**config.mk**
```make
export PLATFORM = ihp-sg13g2
export DESIGN_NAME = adder_tree_accumulator_flat
export DESIGN_NICKNAME = d
export VERILOG_FILES = /design/src/rtl/conv_pkg.sv /design/src/rtl/adder_tree_accumulator_if.sv /design/src/rtl/adder_tree_accumulator_tree.sv /design/src/rtl/adder_tree_accumulator.sv /design/src/flat_wrapper.sv
export SDC_FILE = /design/constraint.sdc
export NUM_CORES = 1
export LEC_CHECK = 0
export BUFFER_PORTS_ARGS = -buffer_cell sg13g2_buf_2
export CORE_MARGIN = 24
export CORE_UTILIZATION = 50
export CTS_BUF_LIST = sg13g2_buf_16
export DETAILED_ROUTE_END_ITERATION = 6
export GPL_TIMING_DRIVEN = 0
export PLACE_DENSITY_LB_ADDON = 0.2
export SYNTH_ARGS = -nofsm -noshare
export SYNTH_HDL_FRONTEND = slang
export SYNTH_SLANG_ARGS = --single-unit
```
**constraint.sdc**
```tcl
create_clock -name clk -period 5.1 [get_ports clk]
set_input_delay 0.255 -clock clk [delete_from_list [all_inputs] [get_ports clk]]
set_output_delay 0.255 -clock clk [all_outputs]
set_load 0.02 [all_outputs]
```
**src/rtl/conv_pkg.sv**
```systemverilog
// Shared types and defaults for the convolution datapath (Hadamard unit and
// adder-tree accumulator).
package conv_pkg;

  localparam int DEFAULT_WIDTH    = 32;
  localparam int DEFAULT_SIZE     = 9;
  localparam int DEFAULT_CHANNELS = 3;

  typedef logic [DEFAULT_WIDTH-1:0] word_t;
  typedef word_t [DEFAULT_SIZE-1:0] vec_t;

  // Number of leaves once the product vector is padded to a power of two.
  function automatic int tree_width(input int size);
    return 1 << $clog2(size);
  endfunction

endpackage

```
**src/rtl/adder_tree_accumulator_if.sv**
```systemverilog
// Product-vector input and result output handshake of the adder-tree accumulator.
interface adder_tree_accumulator_if #(
  parameter int WIDTH = conv_pkg::DEFAULT_WIDTH,
  parameter int SIZE  = conv_pkg::DEFAULT_SIZE
);

  logic [SIZE-1:0][WIDTH-1:0] din;
  logic                       in_valid;
  logic                       in_ready;
  logic                       clear;
  logic [WIDTH-1:0]           dout;
  logic                       out_valid;
  logic                       out_ready;

  modport master (
    output din, in_valid, clear, out_ready,
    input  in_ready, dout, out_valid
  );

  modport slave (
    input  din, in_valid, clear, out_ready,
    output in_ready, dout, out_valid
  );

endinterface

```
**src/rtl/adder_tree_accumulator_tree.sv**
```systemverilog
// Registered binary adder tree: SIZE words reduced to one sum in $clog2(SIZE)
// enabled cycles, one vector per cycle, modulo 2^WIDTH.
module pipelined_adder_tree
  import conv_pkg::*;
#(
  parameter int WIDTH = DEFAULT_WIDTH,
  parameter int SIZE  = DEFAULT_SIZE
) (
  input  logic                       clk,
  input  logic                       rst_n,
  input  logic                       en,
  input  logic                       clear,
  input  logic [SIZE-1:0][WIDTH-1:0] din,
  input  logic                       in_valid,
  output logic [WIDTH-1:0]           sum,
  output logic                       sum_valid
);

  localparam int LEVELS = $clog2(SIZE);
  localparam int PAD    = tree_width(SIZE);

  logic [PAD-1:0][WIDTH-1:0] padded;

  // NOTE: give every always_comb output a full default first so no latch is inferred.
  always_comb begin
    padded            = '0;
    padded[SIZE-1:0]  = din;
  end

  for (genvar l = 0; l < LEVELS; l++) begin : g_level
    localparam int N = PAD >> (l + 1);

    logic [2*N-1:0][WIDTH-1:0] d;
    logic                      v_in;
    logic [N-1:0][WIDTH-1:0]   q;
    logic                      v;

    if (l == 0) begin : g_first
      assign d    = padded;
      assign v_in = in_valid;
    end else begin : g_next
      assign d    = g_level[l-1].q;
      assign v_in = g_level[l-1].v;
    end

    // NOTE: non-blocking assignments so each level captures the previous level's
    // pre-edge value; data registers are reset too so nothing powers up as X.
    always_ff @(posedge clk or negedge rst_n) begin
      if (!rst_n) begin
        q <= '0;
        v <= 1'b0;
      end else if (clear) begin
        v <= 1'b0;
      end else if (en) begin
        v <= v_in;
        for (int i = 0; i < N; i++) begin
          q[i] <= d[2*i] + d[2*i+1];
        end
      end
    end
  end

  assign sum       = g_level[LEVELS-1].q[0];
  assign sum_valid = g_level[LEVELS-1].v;

endmodule

```
**src/rtl/adder_tree_accumulator.sv**
```systemverilog
// Reduces each product vector through the adder tree, sums CHANNELS consecutive
// results into one output pixel and holds it on a valid/ready output.
module adder_tree_accumulator
  import conv_pkg::*;
#(
  parameter int WIDTH    = DEFAULT_WIDTH,
  parameter int SIZE     = DEFAULT_SIZE,
  parameter int CHANNELS = DEFAULT_CHANNELS
) (
  input  logic                      clk,
  input  logic                      rst_n,
  adder_tree_accumulator_if.slave   bus
);

  localparam int              CW   = (CHANNELS < 2) ? 1 : $clog2(CHANNELS + 1);
  localparam logic [CW-1:0]   LAST = CW'(CHANNELS - 1);

  logic             en;
  logic [WIDTH-1:0] tree_sum;
  logic             tree_valid;
  logic [WIDTH-1:0] acc;
  logic [CW-1:0]    ch_cnt;
  logic [WIDTH-1:0] sum_next;
  logic [WIDTH-1:0] dout_q;
  logic             out_valid_q;

  // The whole pipeline advances only when the output register can take a result.
  assign en           = !out_valid_q || bus.out_ready;
  assign bus.in_ready = en;
  assign bus.dout      = dout_q;
  assign bus.out_valid = out_valid_q;

  pipelined_adder_tree #(
    .WIDTH (WIDTH),
    .SIZE  (SIZE)
  ) u_tree (
    .clk       (clk),
    .rst_n     (rst_n),
    .en        (en),
    .clear     (bus.clear),
    .din       (bus.din),
    .in_valid  (bus.in_valid),
    .sum       (tree_sum),
    .sum_valid (tree_valid)
  );

  // Channel 0 starts a fresh pixel, so the stale accumulator is ignored.
  assign sum_next = tree_sum + ((ch_cnt == '0) ? {WIDTH{1'b0}} : acc);

  always_ff @(posedge clk or negedge rst_n) begin
    if (!rst_n) begin
      acc         <= '0;
      ch_cnt      <= '0;
      dout_q      <= '0;
      out_valid_q <= 1'b0;
    end else if (bus.clear) begin
      acc         <= '0;
      ch_cnt      <= '0;
      out_valid_q <= 1'b0;
    end else if (en) begin
      // Enabled with out_valid set means the consumer took dout this cycle.
      out_valid_q <= 1'b0;
      if (tree_valid) begin
        if (ch_cnt == LAST) begin
          dout_q      <= sum_next;
          out_valid_q <= 1'b1;
          acc         <= '0;
          ch_cnt      <= '0;
        end else begin
          acc    <= sum_next;
          ch_cnt <= ch_cnt + CW'(1);
        end
      end
    end
  end

endmodule

```
**src/flat_wrapper.sv**
```systemverilog
// flat-port wrapper written by rule: the top's interface ports become plain ports
module adder_tree_accumulator_flat import conv_pkg::*;
#(
  parameter int WIDTH    = DEFAULT_WIDTH,
  parameter int SIZE     = DEFAULT_SIZE,
  parameter int CHANNELS = DEFAULT_CHANNELS
)
  (clk, rst_n, bus_din, bus_in_valid, bus_clear, bus_out_ready, bus_in_ready, bus_dout, bus_out_valid);
  adder_tree_accumulator_if #(.WIDTH(WIDTH), .SIZE(SIZE)) bus_i ();
  input  logic clk;
  input  logic rst_n;
  input wire logic [$bits(bus_i.din)-1:0] bus_din;
  input wire logic [$bits(bus_i.in_valid)-1:0] bus_in_valid;
  input wire logic [$bits(bus_i.clear)-1:0] bus_clear;
  input wire logic [$bits(bus_i.out_ready)-1:0] bus_out_ready;
  output wire logic [$bits(bus_i.in_ready)-1:0] bus_in_ready;
  output wire logic [$bits(bus_i.dout)-1:0] bus_dout;
  output wire logic [$bits(bus_i.out_valid)-1:0] bus_out_valid;
  assign bus_i.din = bus_din;
  assign bus_i.in_valid = bus_in_valid;
  assign bus_i.clear = bus_clear;
  assign bus_i.out_ready = bus_out_ready;
  assign bus_in_ready = bus_i.in_ready;
  assign bus_dout = bus_i.dout;
  assign bus_out_valid = bus_i.out_valid;
  adder_tree_accumulator #(.WIDTH(WIDTH), .SIZE(SIZE), .CHANNELS(CHANNELS)) u_core (.clk(clk), .rst_n(rst_n), .bus(bus_i));
endmodule
```
**ihp-sg13g2_excerpts/config.mk**
```make
# Excerpt of ihp-sg13g2/config.mk
# The design's config.mk overrides what is set with ?=.
export DONT_USE_CELLS += \
sg13g2_lgcp_1 \
sg13g2_sighold \
sg13g2_slgcp_1 \
sg13g2_dfrbp_2
export IO_PLACER_V ?= Metal2
export IO_PLACER_H ?= Metal3
export CORE_MARGIN ?= 17.5
export PLACE_DENSITY ?= 0.65
export MIN_ROUTING_LAYER    ?= Metal2
export MAX_ROUTING_LAYER    ?= Metal5
```
**ihp-sg13g2_excerpts/tech.lef**
```lef
# Excerpt of ihp-sg13g2/lef/sg13g2_tech.lef
LAYER Metal1
  TYPE ROUTING ;
  DIRECTION HORIZONTAL ;
  PITCH 0.42 ;
  WIDTH 0.16 ;
END Metal1
LAYER Metal2
  TYPE ROUTING ;
  DIRECTION VERTICAL ;
  PITCH 0.48 ;
  WIDTH 0.20 ;
END Metal2
LAYER Metal3
  TYPE ROUTING ;
  DIRECTION HORIZONTAL ;
  PITCH 0.42 ;
  WIDTH 0.20 ;
END Metal3
LAYER Metal4
  TYPE ROUTING ;
  DIRECTION VERTICAL ;
  PITCH 0.48 ;
  WIDTH 0.20 ;
END Metal4
LAYER Metal5
  TYPE ROUTING ;
  DIRECTION HORIZONTAL ;
  PITCH 0.42 ;
  WIDTH 0.20 ;
END Metal5
# Excerpt of ihp-sg13g2/lef/sg13g2_stdcell.lef
SITE CoreSite
  CLASS CORE ;
  SIZE 0.48 BY 3.78 ;
END CoreSite
```
**ihp-sg13g2_excerpts/setRC.tcl**
```tcl
# Excerpt of ihp-sg13g2/setRC.tcl
# kohm/um and pF/um, for estimates until the routed wires are extracted.
set_layer_rc -layer Metal2 -resistance 2.53519E-03 -capacitance 1.69121E-04
set_layer_rc -layer Metal3 -resistance 1.54329E-03 -capacitance 1.82832E-04
set_layer_rc -layer Metal4 -resistance 6.31424E-04 -capacitance 1.66454E-04
set_layer_rc -layer Metal5 -resistance 6.84051E-04 -capacitance 8.57431E-05
set_wire_rc -signal -resistance 2.07259E-03 -capacitance 1.73072E-04
set_wire_rc -clock -resistance 2.48603E-03 -capacitance 1.44812E-04
```
**ihp-sg13g2_excerpts/cells.lib**
```liberty
/* An excerpt, not the whole library; the values are those that the flow read. Cells: for some kinds
   of gate, the type with the most total area after synthesis of run 1. It also covers part of the
   worst setup path after layout of run 1. Some of that path's arcs have their delay table, with
   only the index points near the path's slews and loads. Of an arc's conditions, only those that
   set its delay on the path are kept. The other tables are samples, cut to their first index
   points. Other cells, attributes and tables are omitted. */
/* ihp-sg13g2/lib/sg13g2_stdcell_typ_1p20V_25C.lib */
library (sg13g2_stdcell_typ_1p20V_25C) {
  delay_model : table_lookup;
  capacitive_load_unit (1,pf);
  leakage_power_unit : "1pW";
  time_unit : "1ns";
  voltage_unit : "1V";
  nom_temperature : 25;
  nom_voltage : 1.2;
  operating_conditions (sg13g2_stdcell_typ_1p20V_25C) {
    process : 1;
    temperature : 25;
    voltage : 1.2;
  }
  lu_table_template (TIMING_DELAY_7x7ds1) {
    variable_1 : input_net_transition;
    variable_2 : total_output_net_capacitance;
  }
  power_lut_template (passive_POWER_7x1ds1) {
    variable_1 : input_transition_time;
  }
  cell (sg13g2_a22oi_1) {
    area : 10.8486;
    pin (Y) {
      direction : "output";
      function : "!((A1*A2)+(B1*B2))";
      timing () {
        related_pin : "B1";
        timing_sense : negative_unate;
        timing_type : combinational;
        when : "(A1 * !A2)";
        cell_rise (TIMING_DELAY_7x7ds1) {
          index_1 ("0.0186, 0.0966");
          index_2 ("0.001, 0.0234, 0.039");
          values ( \
            "0.0570122, 0.189285, 0.279486", \
            "0.0875936, 0.225227, 0.315707" \
          );
        }
      }
    }
    pin (A1) {
      direction : "input";
      capacitance : 0.00310361;
    }
    pin (A2) {
      direction : "input";
      capacitance : 0.00309569;
    }
    pin (B1) {
      direction : "input";
      capacitance : 0.00303787;
    }
    pin (B2) {
      direction : "input";
      capacitance : 0.00301539;
    }
  }
  cell (sg13g2_buf_1) {
    area : 7.2576;
    cell_leakage_power : 110.317;
    pin (X) {
      direction : "output";
      function : "A";
    }
    pin (A) {
      direction : "input";
      capacitance : 0.00226339;
    }
  }
  cell (sg13g2_buf_4) {
    area : 14.5152;
    pin (X) {
      direction : "output";
      function : "A";
      timing () {
        related_pin : "A";
        timing_sense : positive_unate;
        timing_type : combinational;
        cell_rise (TIMING_DELAY_7x7ds1) {
          index_1 ("0.0186, 0.0966, 0.174, 0.3294");
          index_2 ("0.001, 0.0936, 0.156");
          values ( \
            "0.0708627, 0.146472, 0.190494", \
            "0.112562, 0.189354, 0.233147", \
            "0.142069, 0.221334, 0.264958", \
            "0.186016, 0.270647, 0.313167" \
          );
        }
      }
    }
    pin (A) {
      direction : "input";
      capacitance : 0.00370215;
    }
  }
  cell (sg13g2_dfrbpq_1) {
    area : 48.9888;
    cell_leakage_power : 510.516;
    pin (Q) {
      direction : "output";
      function : "IQ";
    }
    pin (CLK) {
      direction : "input";
      capacitance : 0.00276968;
      internal_power () {
        rise_power (passive_POWER_7x1ds1) {
          index_1 ("0.0186, 0.0966");
          values ( \
            "0.0110468, 0.0106605" \
          );
        }
      }
    }
    pin (D) {
      direction : "input";
      capacitance : 0.00141962;
    }
    pin (RESET_B) {
      direction : "input";
      capacitance : 0.00508666;
    }
    ff (IQ,IQN) {
      clear : "RESET_B'";
      clocked_on : "CLK";
      next_state : "D";
    }
  }
  cell (sg13g2_nand2_1) {
    area : 7.2576;
    cell_leakage_power : 81.2456;
    pin (Y) {
      direction : "output";
      function : "!(A*B)";
      timing () {
        related_pin : "B";
        timing_sense : negative_unate;
        timing_type : combinational;
        cell_fall (TIMING_DELAY_7x7ds1) {
          index_1 ("0.174, 0.3294, 0.6408");
          index_2 ("0.001, 0.0234");
          values ( \
            "0.0739712, 0.196359", \
            "0.0923331, 0.247586", \
            "0.116725, 0.327295" \
          );
        }
      }
    }
    pin (A) {
      direction : "input";
      capacitance : 0.00288593;
    }
    pin (B) {
      direction : "input";
      capacitance : 0.00297812;
    }
  }
  cell (sg13g2_o21ai_1) {
    area : 9.072;
    cell_leakage_power : 126.64;
    pin (Y) {
      direction : "output";
      function : "!((A1+A2)*B1)";
      timing () {
        related_pin : "A2";
        timing_sense : negative_unate;
        timing_type : combinational;
        cell_fall (TIMING_DELAY_7x7ds1) {
          index_1 ("0.0966, 0.174, 0.3294");
          index_2 ("0.001, 0.0234");
          values ( \
            "0.0625656, 0.168741", \
            "0.0752713, 0.197652", \
            "0.0903018, 0.244209" \
          );
        }
      }
    }
    pin (A1) {
      direction : "input";
      capacitance : 0.00337155;
    }
    pin (A2) {
      direction : "input";
      capacitance : 0.0033406;
    }
    pin (B1) {
      direction : "input";
      capacitance : 0.00320963;
    }
  }
  cell (sg13g2_or2_1) {
    area : 9.072;
    pin (X) {
      direction : "output";
      function : "(A+B)";
      timing () {
        related_pin : "A";
        timing_sense : positive_unate;
        timing_type : combinational;
        cell_rise (TIMING_DELAY_7x7ds1) {
          index_1 ("0.0186, 0.0966");
          index_2 ("0.001, 0.0234");
          values ( \
            "0.0563667, 0.122341", \
            "0.0935304, 0.160028" \
          );
        }
      }
    }
    pin (A) {
      direction : "input";
      capacitance : 0.00246875;
    }
    pin (B) {
      direction : "input";
      capacitance : 0.00229712;
    }
  }
  cell (sg13g2_xnor2_1) {
    area : 14.5152;
    cell_leakage_power : 194.767;
    pin (Y) {
      direction : "output";
      function : "!(A^B)";
    }
    pin (A) {
      direction : "input";
      capacitance : 0.00562179;
    }
    pin (B) {
      direction : "input";
      capacitance : 0.00508831;
    }
  }
}
```
The excerpt's cells in the synthesized netlist of run 1:

Instances and area
* dfrbpq_1: count 423, area of all instances 20722.3 sq um
* xnor2_1: count 401, area of all instances 5820.6 sq um
* o21ai_1: count 549, area of all instances 4980.5 sq um
* buf_1: count 578, area of all instances 4194.9 sq um
* nand2_1: count 554, area of all instances 4020.7 sq um
* a22oi_1: count 66, area of all instances 716.0 sq um
* or2_1: count 63, area of all instances 571.5 sq um
* buf_4: count 31, area of all instances 450.0 sq um
* types not in the excerpt (29): count 1603, area of all instances 16886.6 sq um
* all cells: count 4268, area of all instances 58363.1 sq um

Worst setup path after layout of run 1, arc by arc:

With extracted wires. A load is pins plus wire; the timer also models wire resistance, so a delay can differ from the table's value at that load.

* path type: reg-to-reg
* launch clock arrival: 0.2886 ns

Arc by arc
* dfrbpq_1: timing arc CLK->Q, edge in and out rise->rise, input wire delay 0.0000 ns, input slew 0.0241 ns, load 0.0044 pF, arc delay 0.1689 ns
* buf_4: timing arc A->X, edge in and out rise->rise, input wire delay 0.0000 ns, input slew 0.0293 ns, load 0.0333 pF, arc delay 0.1028 ns
* or2_1: timing arc A->X, edge in and out rise->rise, input wire delay 0.0007 ns, input slew 0.0484 ns, load 0.0049 pF, arc delay 0.0820 ns
* buf_2: timing arc A->X, edge in and out rise->rise, input wire delay 0.0000 ns, input slew 0.0306 ns, load 0.0126 pF, arc delay 0.0796 ns
* buf_4: timing arc A->X, edge in and out rise->rise, input wire delay 0.0001 ns, input slew 0.0366 ns, load 0.0242 pF, arc delay 0.0993 ns
* buf_1: timing arc A->X, edge in and out rise->rise, input wire delay 0.0001 ns, input slew 0.0403 ns, load 0.0468 pF, arc delay 0.1898 ns
* buf_4: timing arc A->X, edge in and out rise->rise, input wire delay 0.0002 ns, input slew 0.1951 ns, load 0.0244 pF, arc delay 0.1680 ns
* buf_1: timing arc A->X, edge in and out rise->rise, input wire delay 0.0002 ns, input slew 0.0474 ns, load 0.0400 pF, arc delay 0.1739 ns
* buf_1: timing arc A->X, edge in and out rise->rise, input wire delay 0.0004 ns, input slew 0.1680 ns, load 0.0231 pF, arc delay 0.1680 ns
* buf_1: timing arc A->X, edge in and out rise->rise, input wire delay 0.0001 ns, input slew 0.1016 ns, load 0.0475 pF, arc delay 0.2169 ns
* buf_2: timing arc A->X, edge in and out rise->rise, input wire delay 0.0019 ns, input slew 0.1981 ns, load 0.0136 pF, arc delay 0.1433 ns
* buf_1: timing arc A->X, edge in and out rise->rise, input wire delay 0.0002 ns, input slew 0.0448 ns, load 0.0494 pF, arc delay 0.1986 ns
* buf_1: timing arc A->X, edge in and out rise->rise, input wire delay 0.0006 ns, input slew 0.2061 ns, load 0.0140 pF, arc delay 0.1489 ns
* buf_1: timing arc A->X, edge in and out rise->rise, input wire delay 0.0001 ns, input slew 0.0686 ns, load 0.0520 pF, arc delay 0.2160 ns
* buf_1: timing arc A->X, edge in and out rise->rise, input wire delay 0.0012 ns, input slew 0.2162 ns, load 0.0121 pF, arc delay 0.1452 ns
* buf_1: timing arc A->X, edge in and out rise->rise, input wire delay 0.0001 ns, input slew 0.0618 ns, load 0.0468 pF, arc delay 0.1993 ns
* nand2_1: timing arc B->Y, edge in and out rise->fall, input wire delay 0.0008 ns, input slew 0.1955 ns, load 0.0038 pF, arc delay 0.0926 ns
* o21ai_1: timing arc A2->Y, edge in and out fall->rise, input wire delay 0.0000 ns, input slew 0.0541 ns, load 0.0079 pF, arc delay 0.1216 ns
* or3_1: timing arc C->X, edge in and out rise->rise, input wire delay 0.0001 ns, input slew 0.1135 ns, load 0.0102 pF, arc delay 0.1251 ns
* o21ai_1: timing arc B1->Y, edge in and out rise->fall, input wire delay 0.0001 ns, input slew 0.0528 ns, load 0.0092 pF, arc delay 0.0772 ns
* a22oi_1: timing arc B1->Y, edge in and out fall->rise, input wire delay 0.0001 ns, input slew 0.0716 ns, load 0.0083 pF, arc delay 0.1222 ns
* o21ai_1: timing arc A2->Y, edge in and out rise->fall, input wire delay 0.0001 ns, input slew 0.1107 ns, load 0.0102 pF, arc delay 0.1096 ns
* a221oi_1: timing arc A2->Y, edge in and out fall->rise, input wire delay 0.0001 ns, input slew 0.0784 ns, load 0.0080 pF, arc delay 0.2046 ns
* xor2_1: timing arc B->X, edge in and out rise->rise, input wire delay 0.0001 ns, input slew 0.1644 ns, load 0.0139 pF, arc delay 0.2000 ns
* o21ai_1: timing arc A2->Y, edge in and out rise->fall, input wire delay 0.0003 ns, input slew 0.1464 ns, load 0.0016 pF, arc delay 0.0739 ns

* arrival time: 3.9234 ns
* data required time: 5.2702 ns
* path slack: 1.3469 ns

==> results.yml, run 1 <==
status:
  status: "completed"
cts:
  cts.sinks: 423
  clk_pin_slew_ns: 0.02
  postCtsSetupRepairBufs: 0
  htree_levels: 3
  clkLatencyLatePin_ns: 0.30
  hold_buffers: 0
  cts_resized: 0
  cts_tree: "built"
  root_buffer: "buf_16"
  cts_buffer_depth: 3
  cts_buffers: 62
finish:
  fin_util_pct: 56.0
  fillerInstances: 6516
  drive_above_1_share_pct: 7.56
  diodes: 0
  stdcell_count: 4697
  synthToLayoutAreaGrowth_pct: 10.1
  final_nets: 4988
sta:
  period_share_pct: 73.6
  relSlewSlack_pct: 82.1
  rsz0062_at_grt: "false"
  hold_viol: 0
  tns_ns: 0
  drv_fanout: 0
  drv_slew: 0
  post-route-min-period_ns: 3.75
  setup_violations: 0
  worst_hold_slack_ns: 0.146
  tightest_slew_ns: 0.449
  max_freq_ghz: 0.266
  skew_ns: 0.0108
setup_path:
  cp.arrival_ns: 3.92
  path_class: "reg2reg"
  startpoint_type: "flop"
  required_ns: 5.27
  crit_fanout: 8
  crit_path_end_kind: "flop"
flow_run:
  max_cap_viol_count: 0
global_route:
  antenna_found_initial: 2
  grt_pass1_wl_mm: 187
  grtUsageTotal_pct: 10.2
  overflow: 0
  first_global_vias: 27700
  grt_max_degree: 9
yosys:
  synth_cells: 4268
  synth_nets: 4561
  synth_top_area_share_pct: 35.5
  syn_area_um2: 58400
  synth_ff_type: "dfrbpq_1"
  synth.distinct_cells: 37
  yosysWarnings: 1
  syn_avg_cell_area_um2: 13.7
  synth_top_cell_by_area: "dfrbpq_1"
  synth-seq-area-share_pct: 35.5
  synth_area_leaders: "dfrbpq_1 (36%), xnor2_1 (10%), o21ai_1 (8.5%)"
  ys_seq_elements: 423
detailed_routing:
  wl_mm: 123
  vias: 28100
  wire_per_inst_um: 26.2
  drt_iter0_drc: 1559
  drc_errors: 0
  viasPerCell: 5.98
  postRouteAntennaNets: 0
  dr.pass1.iters: 5
floorplan:
  coreArea_um2: 115000
  die_y_um: 390
  num_rows: 89
  io_pins: 327
  chipWidth_um: 390
  initial_core_util_pct: 50.8
  dieArea_um2: 152000
  num_tap_cells: 0
placement:
  port_buffers: 169
  dp_hpwl_mm: 101
  placedCellCount: 4631
  place_congestion: 0.556
min_path:
  hold_class: "in2reg"
power_and_ir_drop:
  peakVddDrop_mv: 5.08
  fin_total_pwr_mw: 12.9
  p_leak_nw: 3500
  power_density_nw_per_um2: 201
worst max-delay path: stages, from the launching register on:
cell      delay (ns)
dfrbpq_1        0.17
buf_4           0.10
or2_1           0.08
buf_2           0.08
buf_4           0.10
buf_1           0.19
buf_4           0.17
buf_1           0.17
buf_1           0.17
buf_1           0.22
buf_2           0.14
buf_1           0.20
buf_1           0.15
buf_1           0.22
buf_1           0.15
buf_1           0.20
nand2_1         0.09
o21ai_1         0.12
or3_1           0.13
o21ai_1         0.08
a22oi_1         0.12
o21ai_1         0.11
a221oi_1        0.20
xor2_1          0.20
o21ai_1         0.07
synth_stat cells, types with 8 or more instances:
cell,count
buf_1,578
nand2_1,554
o21ai_1,549
dfrbpq_1,423
xnor2_1,401
nor2_1,246
a21oi_1,191
xor2_1,158
inv_1,143
nand3_1,119
mux2_1,110
a21o_1,81
and2_1,81
a22oi_1,66
or2_1,63
nor3_1,60
a221oi_1,57
buf_2,57
nand2b_1,53
and3_1,42
nor2b_1,42
nor4_1,37
or3_1,35
nand4_1,32
buf_4,31
nand3b_1,11
or4_1,11
buf_8,8
nor3_2,8
sequential cells by signal (all words and copies together) (netlist names):
name	count
u_core.u_tree.g_level.q	320
u_core.acc	32
u_core.bus.dout	32
u_core.u_tree.sum	32
u_core.u_tree.g_level.v	3
u_core.ch_cnt	2
u_core.bus.out_valid	1
u_core.u_tree.sum_valid	1
where the power goes:
part           switching [mW]  internal [mW]
registers               0.134           5.55
logic                    2.50           1.91
clock network           0.992           1.85
total                    3.62           9.31
layout by cell type (no fill, tap or decap), types with 144 or more instances in the layout:
master / instances
buf_2: 226
xor2_1: 158
xnor2_1: 401
buf_1: 772
o21ai_1: 549
nor2_1: 246
inv_1: 144
dfrbpq_1: 423
nand2_1: 554
a21oi_1: 191
logic make-up after synthesis:
kind of cell    after synthesis  synth area share (%)
simple gates               1407                  20.5
flops                       423                  35.5
compound gates              951                  16.1
buf+inv                     818                  10.6
mux                         110                  3.42
xor+xnor                    559                  13.9
routing by layer:
layer   wire length, um  vias to the layer above  GRT usage (%)  part of all wire (%)
Metal5                5                        -              0                0.0041
Metal3            52300                      494           15.7                    43
Metal1                -                    15100              -                     -
Metal4             4130                        2          0.222                   3.4
Metal2            66500                    12500           25.9                    54
layout make-up:
cell class                 count  area (um^2)  area share (%)
sequential                   423        20700            32.2
clock buffer                  65         2950            4.59
timing repair buffer         363         2940            4.58
inverter                     143          778            1.21
buffer                       675         5400            8.40
multi-input combinational   3027        31500            49.0
clock inverter                 1         5.44         0.00847
per-stage QoR:
step	area, um^2	setup slack (ns)
2_1_floorplan	58400	2.24
3_3_place_gp	59900	-0.794
3_5_place_dp	61300	1.39
4_1_cts	64300	1.37
5_1_grt	64300	1.06
6_report	64300	1.35
worst paths after layout:
| path | startpoint | cells after the start | endpoint | slack [ns] |
|---|---|---|---|---|
| setup / recovery | u_core.ch_cnt[1] | 24 | u_core.bus.dout[20] | 1.35 |
| hold / removal | bus_in_valid | 3 | u_core.u_tree.g_level[0].v | 0.15 |
| setup reg to reg | u_core.ch_cnt[1] | 24 | u_core.bus.dout[20] | 1.35 |
| hold reg to reg | u_core.bus.dout[20] | 2 | u_core.bus.dout[20] | 0.28 |
| max in group asynchronous | rst_n | 7 | u_core.u_tree.g_level[0].q[84] | 3.43 |
| min in group asynchronous | rst_n | 4 | u_core.u_tree.g_level[0].q[33] | 0.74 |
Power figures use the tool's default switching activity.
==> run 2, diff against run 1 <==
Clock period 5.1 ns to 3.9 ns, I/O delays scaled along.
==> results.yml, run 2 (synthesized netlist as in run 1, its figures left out) <==
global_route:
  antenna_found_initial: 2
  grtUsageTotal_pct: 10.2
  first_global_vias: 27700
  grt_pass1_wl_mm: 187
  grt_max_degree: 9
  overflow: 0
cts:
  cts_buffers: 62
  clkLatencyLatePin_ns: 0.30
  cts_buffer_depth: 3
  hold_buffers: 0
  cts_tree: "built"
  postCtsSetupRepairBufs: 0
  htree_levels: 3
  clk_pin_slew_ns: 0.02
  root_buffer: "buf_16"
  cts_resized: 0
  cts.sinks: 423
sta:
  relSlewSlack_pct: 82.1
  drv_fanout: 0
  max_freq_ghz: 0.278
  drv_slew: 0
  hold_viol: 0
  skew_ns: 0.0108
  period_share_pct: 92.2
  post-route-min-period_ns: 3.59
  rsz0062_at_grt: "false"
  tns_ns: 0
  tightest_slew_ns: 0.449
  setup_violations: 0
power_and_ir_drop:
  swShare_pct: 28.0
  power.share.sequential_pct: 43.9
  p_comb_share_pct: 34.1
  power_density_nw_per_um2: 263
  p_leak_nw: 3500
  switching_power_mw: 4.73
  peakVddDrop_mv: 6.64
  internal-power_mw: 12.2
  clkPwrFrac_pct: 22.0
detailed_routing:
  vias: 28100
  wl_metal3_mm: 52.3
  wl_metal4_mm: 4.10
  postRouteAntennaNets: 0
  wire_per_inst_um: 26.2
  wl_mm: 123
  viasPerCell: 5.98
  drc_errors: 0
  wl_metal2_mm: 66.5
  drt_iter0_drc: 1558
  dr.pass1.iters: 5
  routed.top_layer: "Metal5"
finish:
  final_area_um2: 64300
  final_cell_mix: "buf_1 (770), nand2_1 (554), o21ai_1 (549)"
  regMostFlops: "u_core.u_tree.g_level.q"
  layout_commonest_cell: "buf_1"
  drive_above_1_share_pct: 7.60
  synthToLayoutAreaGrowth_pct: 10.1
  largest_register_ffs: 320
  final_nets: 4988
  diodes: 0
setup_path:
  startpoint_type: "flop"
  cp.arrival_ns: 3.77
  path_class: "reg2reg"
  required_ns: 4.07
  crit_fanout: 8
  crit_path_end_kind: "flop"
floorplan:
  num_tap_cells: 0
  die_y_um: 390
  io_pins: 327
  initial_core_util_pct: 50.8
  chipWidth_um: 390
  dieArea_um2: 152000
  num_rows: 89
  coreArea_um2: 115000
status:
  status: "completed"
placement:
  dpl_cell_area_um2: 61300
  port_buffers: 169
  dp_hpwl_mm: 101
  place_congestion: 0.556
min_path:
  hold_class: "in2reg"
flow_run:
  max_cap_viol_count: 0
==> run 2: cell count changes in the layout (fill, tap and decap cells not counted) <==
cell   previous run  this run
buf_2           226       228
buf_1           772       770
==> run 2: final timing paths <==
| path | start | endpoint | slack (ns) | cells past startpoint |
|---|---|---|---|---|
| min | bus_in_valid | u_core.u_tree.g_level[0].v | 0.09 | 3 |
| max reg2reg | u_core.ch_cnt[1] | u_core.bus.dout[20] | 0.31 | 24 |
| min in group asynchronous | rst_n | u_core.u_tree.g_level[0].q[33] | 0.68 | 4 |
| max | u_core.ch_cnt[1] | u_core.bus.dout[20] | 0.31 | 24 |
| min reg2reg | u_core.bus.dout[20] | u_core.bus.dout[20] | 0.28 | 2 |
| max in group asynchronous | rst_n | u_core.u_tree.g_level[0].q[84] | 2.29 | 7 |
==> run 2: metal layers <==
| metal | up-vias | track usage [%] |
|---|---|---|
| Metal5 | - | 0 |
| Metal1 | 15100 | - |
| Metal2 | 12500 | 25.9 |
| Metal4 | 2 | 0.222 |
| Metal3 | 486 | 15.7 |
==> run 2: stage by stage <==
| stage | instances | setup slack (ns) | util (%) | power [mW] | hold slack, ns |
|---|---|---|---|---|---|
| after floorplan | 4268 | 1.04 | - | 12.0 | 0.263 |
| after global placement | 4437 | -1.93 | 52.2 | 13.1 | 0.271 |
| after detailed placement | 4631 | 0.187 | 53.4 | 13.2 | 0.275 |
| after CTS | 4697 | 0.174 | 56.0 | 16.9 | 0.00804 |
| after global routing | 4697 | 0.0345 | 56.0 | 17.8 | 0.0256 |
| final | 4697 | 0.305 | 56.0 | 16.9 | 0.0863 |
==> run 2: worst max-delay path: stages, from the launching register on <==
cell and delay [ns]:
dfrbpq_1 0.17, buf_4 0.10, or2_1 0.08, buf_2 0.08, buf_4 0.10, buf_1 0.19
buf_4 0.17, buf_1 0.17, buf_1 0.17, buf_2 0.17, buf_2 0.12, buf_1 0.20
buf_1 0.15, buf_2 0.16, buf_1 0.12, buf_1 0.20, nand2_1 0.09, o21ai_1 0.12
or3_1 0.13, o21ai_1 0.08, a22oi_1 0.12, o21ai_1 0.11, a221oi_1 0.20, xor2_1 0.20
o21ai_1 0.07
==> run 2: final cells by class <==
| type | instances | area (um^2) |
|---|---|---|
| fillers | 6515 | 50500 |
| multi-input cells | 3027 | 31500 |
| flip-flops and latches | 423 | 20700 |
| plain buffers | 675 | 5400 |
| clock buffers | 65 | 2950 |
| repair buffers | 363 | 2940 |
| inverters | 143 | 778 |
| clock inverters | 1 | 5.44 |
==> run 2: power groups by stage <==
stage	registers [mW]	logic, mW	clock network (mW)
floorplan	7.42	4.55	0
global placement	7.57	5.53	0
detailed placement	7.47	5.75	0
CTS	7.43	5.77	3.75
global route	7.48	6.43	3.90
finish	7.43	5.76	3.72
==> run 3, diff against run 2 <==
--- a/config.mk
+++ b/config.mk
@@ -7,6 +7,7 @@
 export LEC_CHECK = 0
 export BUFFER_PORTS_ARGS = -buffer_cell sg13g2_buf_2
+export CORE_ASPECT_RATIO = 0.6
 export CORE_MARGIN = 24
-export CORE_UTILIZATION = 50
+export CORE_UTILIZATION = 55
 export CTS_BUF_LIST = sg13g2_buf_16
 export DETAILED_ROUTE_END_ITERATION = 6
==> constraint.sdc (replaced) <==
create_clock -name clk -period 3.9 [get_ports clk]
set_input_delay 0.195 -clock clk [delete_from_list [all_inputs] [get_ports clk]]
set_output_delay 0.195 -clock clk [all_outputs]
set_load 0.005 [all_outputs]
==> results.yml, run 3 (synthesized netlist as in run 1, its figures left out) <==
status:
  status: "completed"
finish:
  final_nets: 4985
  fin_util_pct: 61.3
  diodes: 0
  final_area_um2: 64300
  synthToLayoutAreaGrowth_pct: 10.1
  regArea_um2: 20700
  stdcell_count: 4694
  final_cell_mix: "buf_1 (757), nand2_1 (554), o21ai_1 (549)"
  layout_commonest_cell: "buf_1"
  regMostFlops: "u_core.u_tree.g_level.q"
  fillerInstances: 5629
  multi_input_area_um2: 31500
  drive_above_1_share_pct: 7.82
  largest_register_ffs: 320
cts:
  cts.sinks: 423
  cts_buffers: 62
  clk_pin_slew_ns: 0.03
  cts_buffer_depth: 3
  htree_levels: 3
  clkLatencyLatePin_ns: 0.29
  root_buffer: "buf_16"
  cts_tree: "built"
  hold_buffers: 0
min_path:
  hold_class: "in2reg"
  hold_end: "u_core.u_tree.g_level[0].v"
  min_path_cells: 3
  hold_start: "bus_in_valid"
power_and_ir_drop:
  peakVddDrop_mv: 9.46
  power_density_nw_per_um2: 266
  p_leak_nw: 2910
setup_path:
  required_ns: 4.04
  r2r_cells: 24
  r2r_slack_ns: 0.10
  path_class: "reg2reg"
  r2r-end: "u_core.acc[17]"
  cp.arrival_ns: 3.94
  crit_fanout: 8
  crit_path_end_kind: "flop"
  timing.rr.start: "u_core.ch_cnt[1]"
  startpoint_type: "flop"
global_route:
  first_global_vias: 29100
  grtUsageTotal_pct: 12.0
  overflow: 0
  grt_max_degree: 9
  antenna_found_initial: 2
  grt_pass1_wl_mm: 201
floorplan:
  initial_core_util_pct: 55.6
  num_tap_cells: 0
  dieArea_um2: 141000
  coreArea_um2: 105000
  num_rows: 66
  io_pins: 327
  die_y_um: 300
  chipWidth_um: 469
sta:
  tightest_slew_ns: 0.473
  skew_ns: 0.00994
  rsz0062_at_grt: "false"
  drv_slew: 0
  period_share_pct: 97.4
  max_freq_ghz: 0.263
  finalWorstSetupSlack_ns: 0.101
  drv_fanout: 0
  hold_viol: 0
  setup_violations: 0
  post-route-min-period_ns: 3.80
  relSlewSlack_pct: 81.1
placement:
  dpl_cell_area_um2: 61300
  place_congestion: 0.541
  pre_cts_ws_ns: -0.784
  dp_hpwl_mm: 110
  placedCellCount: 4628
  port_buffers: 169
detailed_routing:
  drc_errors: 0
  vias: 28700
  viasPerCell: 6.11
  wire_per_inst_um: 28.4
  drt_iter0_drc: 1496
  dr.pass1.iters: 5
  postRouteAntennaNets: 0
  wl_mm: 133
flow_run:
  max_cap_viol_count: 0
[run 3: changes by cell type in the layout (fill, tap and decap cells not counted), sizes merged]
cell | before | now
buf | 1103 | 1100
[run 3: power breakdown]
part	total (mW)	switching [mW]	internal, mW
Sequential	7.43	0.183	7.25
Clock	3.74	1.32	2.42
Combinational	5.94	3.44	2.50
Total	17.1	4.94	12.2
[run 3: how the worst max path moves through the flow]
stage	start	end	slack (ns)	cells past startpoint
detailed placement	u_core.ch_cnt[1]	u_core.acc[17]	-0.78	24
floorplan	u_core.u_tree.sum[0]	u_core.bus.dout[30]	1.04	23
global route	u_core.ch_cnt[1]	u_core.acc[17]	0.001	24
finish	u_core.ch_cnt[1]	u_core.acc[17]	0.10	24
CTS	u_core.ch_cnt[1]	u_core.acc[17]	0.01	24
global placement	rst_n	u_core.u_tree.g_level[0].q[60]	-2.00	1
[run 3: worst max-delay path, stage by stage, from the launching register on]
cell and delay, ns:
dfrbpq_1 0.17, buf_4 0.11, or2_1 0.09, buf_2 0.09
buf_4 0.10, buf_2 0.15, buf_4 0.13, buf_2 0.14
buf_1 0.12, buf_2 0.17, buf_2 0.17, buf_4 0.16
buf_2 0.14, buf_2 0.18, buf_1 0.17, buf_2 0.18
buf_1 0.16, buf_2 0.16, buf_2 0.13, buf_2 0.15
buf_2 0.18, buf_4 0.19, a22oi_1 0.11, xor2_1 0.15
o21ai_1 0.14
[run 3: cell type report]
class                   instances  share of cell area [%]
flip-flops and latches        423                    32.2
inverters                     143                    1.21
clock inverters                 1                 0.00847
plain buffers                 675                    8.40
clock buffers                  65                    4.59
multi-input cells            3027                    49.0
repair buffers                360                    4.59
[run 3: metrics by stage]
| step | hold slack (ns) | power, mW | setup TNS [ns] |
|---|---|---|---|
| after CTS | 0.0304 | 17.1 | 0 |
| after detailed placement | 0.276 | 13.3 | -23.44 |
| final | 0.0888 | 17.1 | 0 |
| after floorplan | 0.263 | 12.0 | 0 |
| after global routing | 0.0318 | 17.9 | 0 |
| after global placement | 0.274 | 13.2 | -711.33 |
[run 3: routing by layer]
metal	wire length, um	GRT usage (%)
Metal2	59200	24.4
Metal3	70400	23.2
Metal4	2950	0.102
Metal5	597	0.117
[run 3: repair_timing]
item	CTS	global route
setup buffers	0	0
endpoints found under the setup margin	50	37
resized for setup	10	4
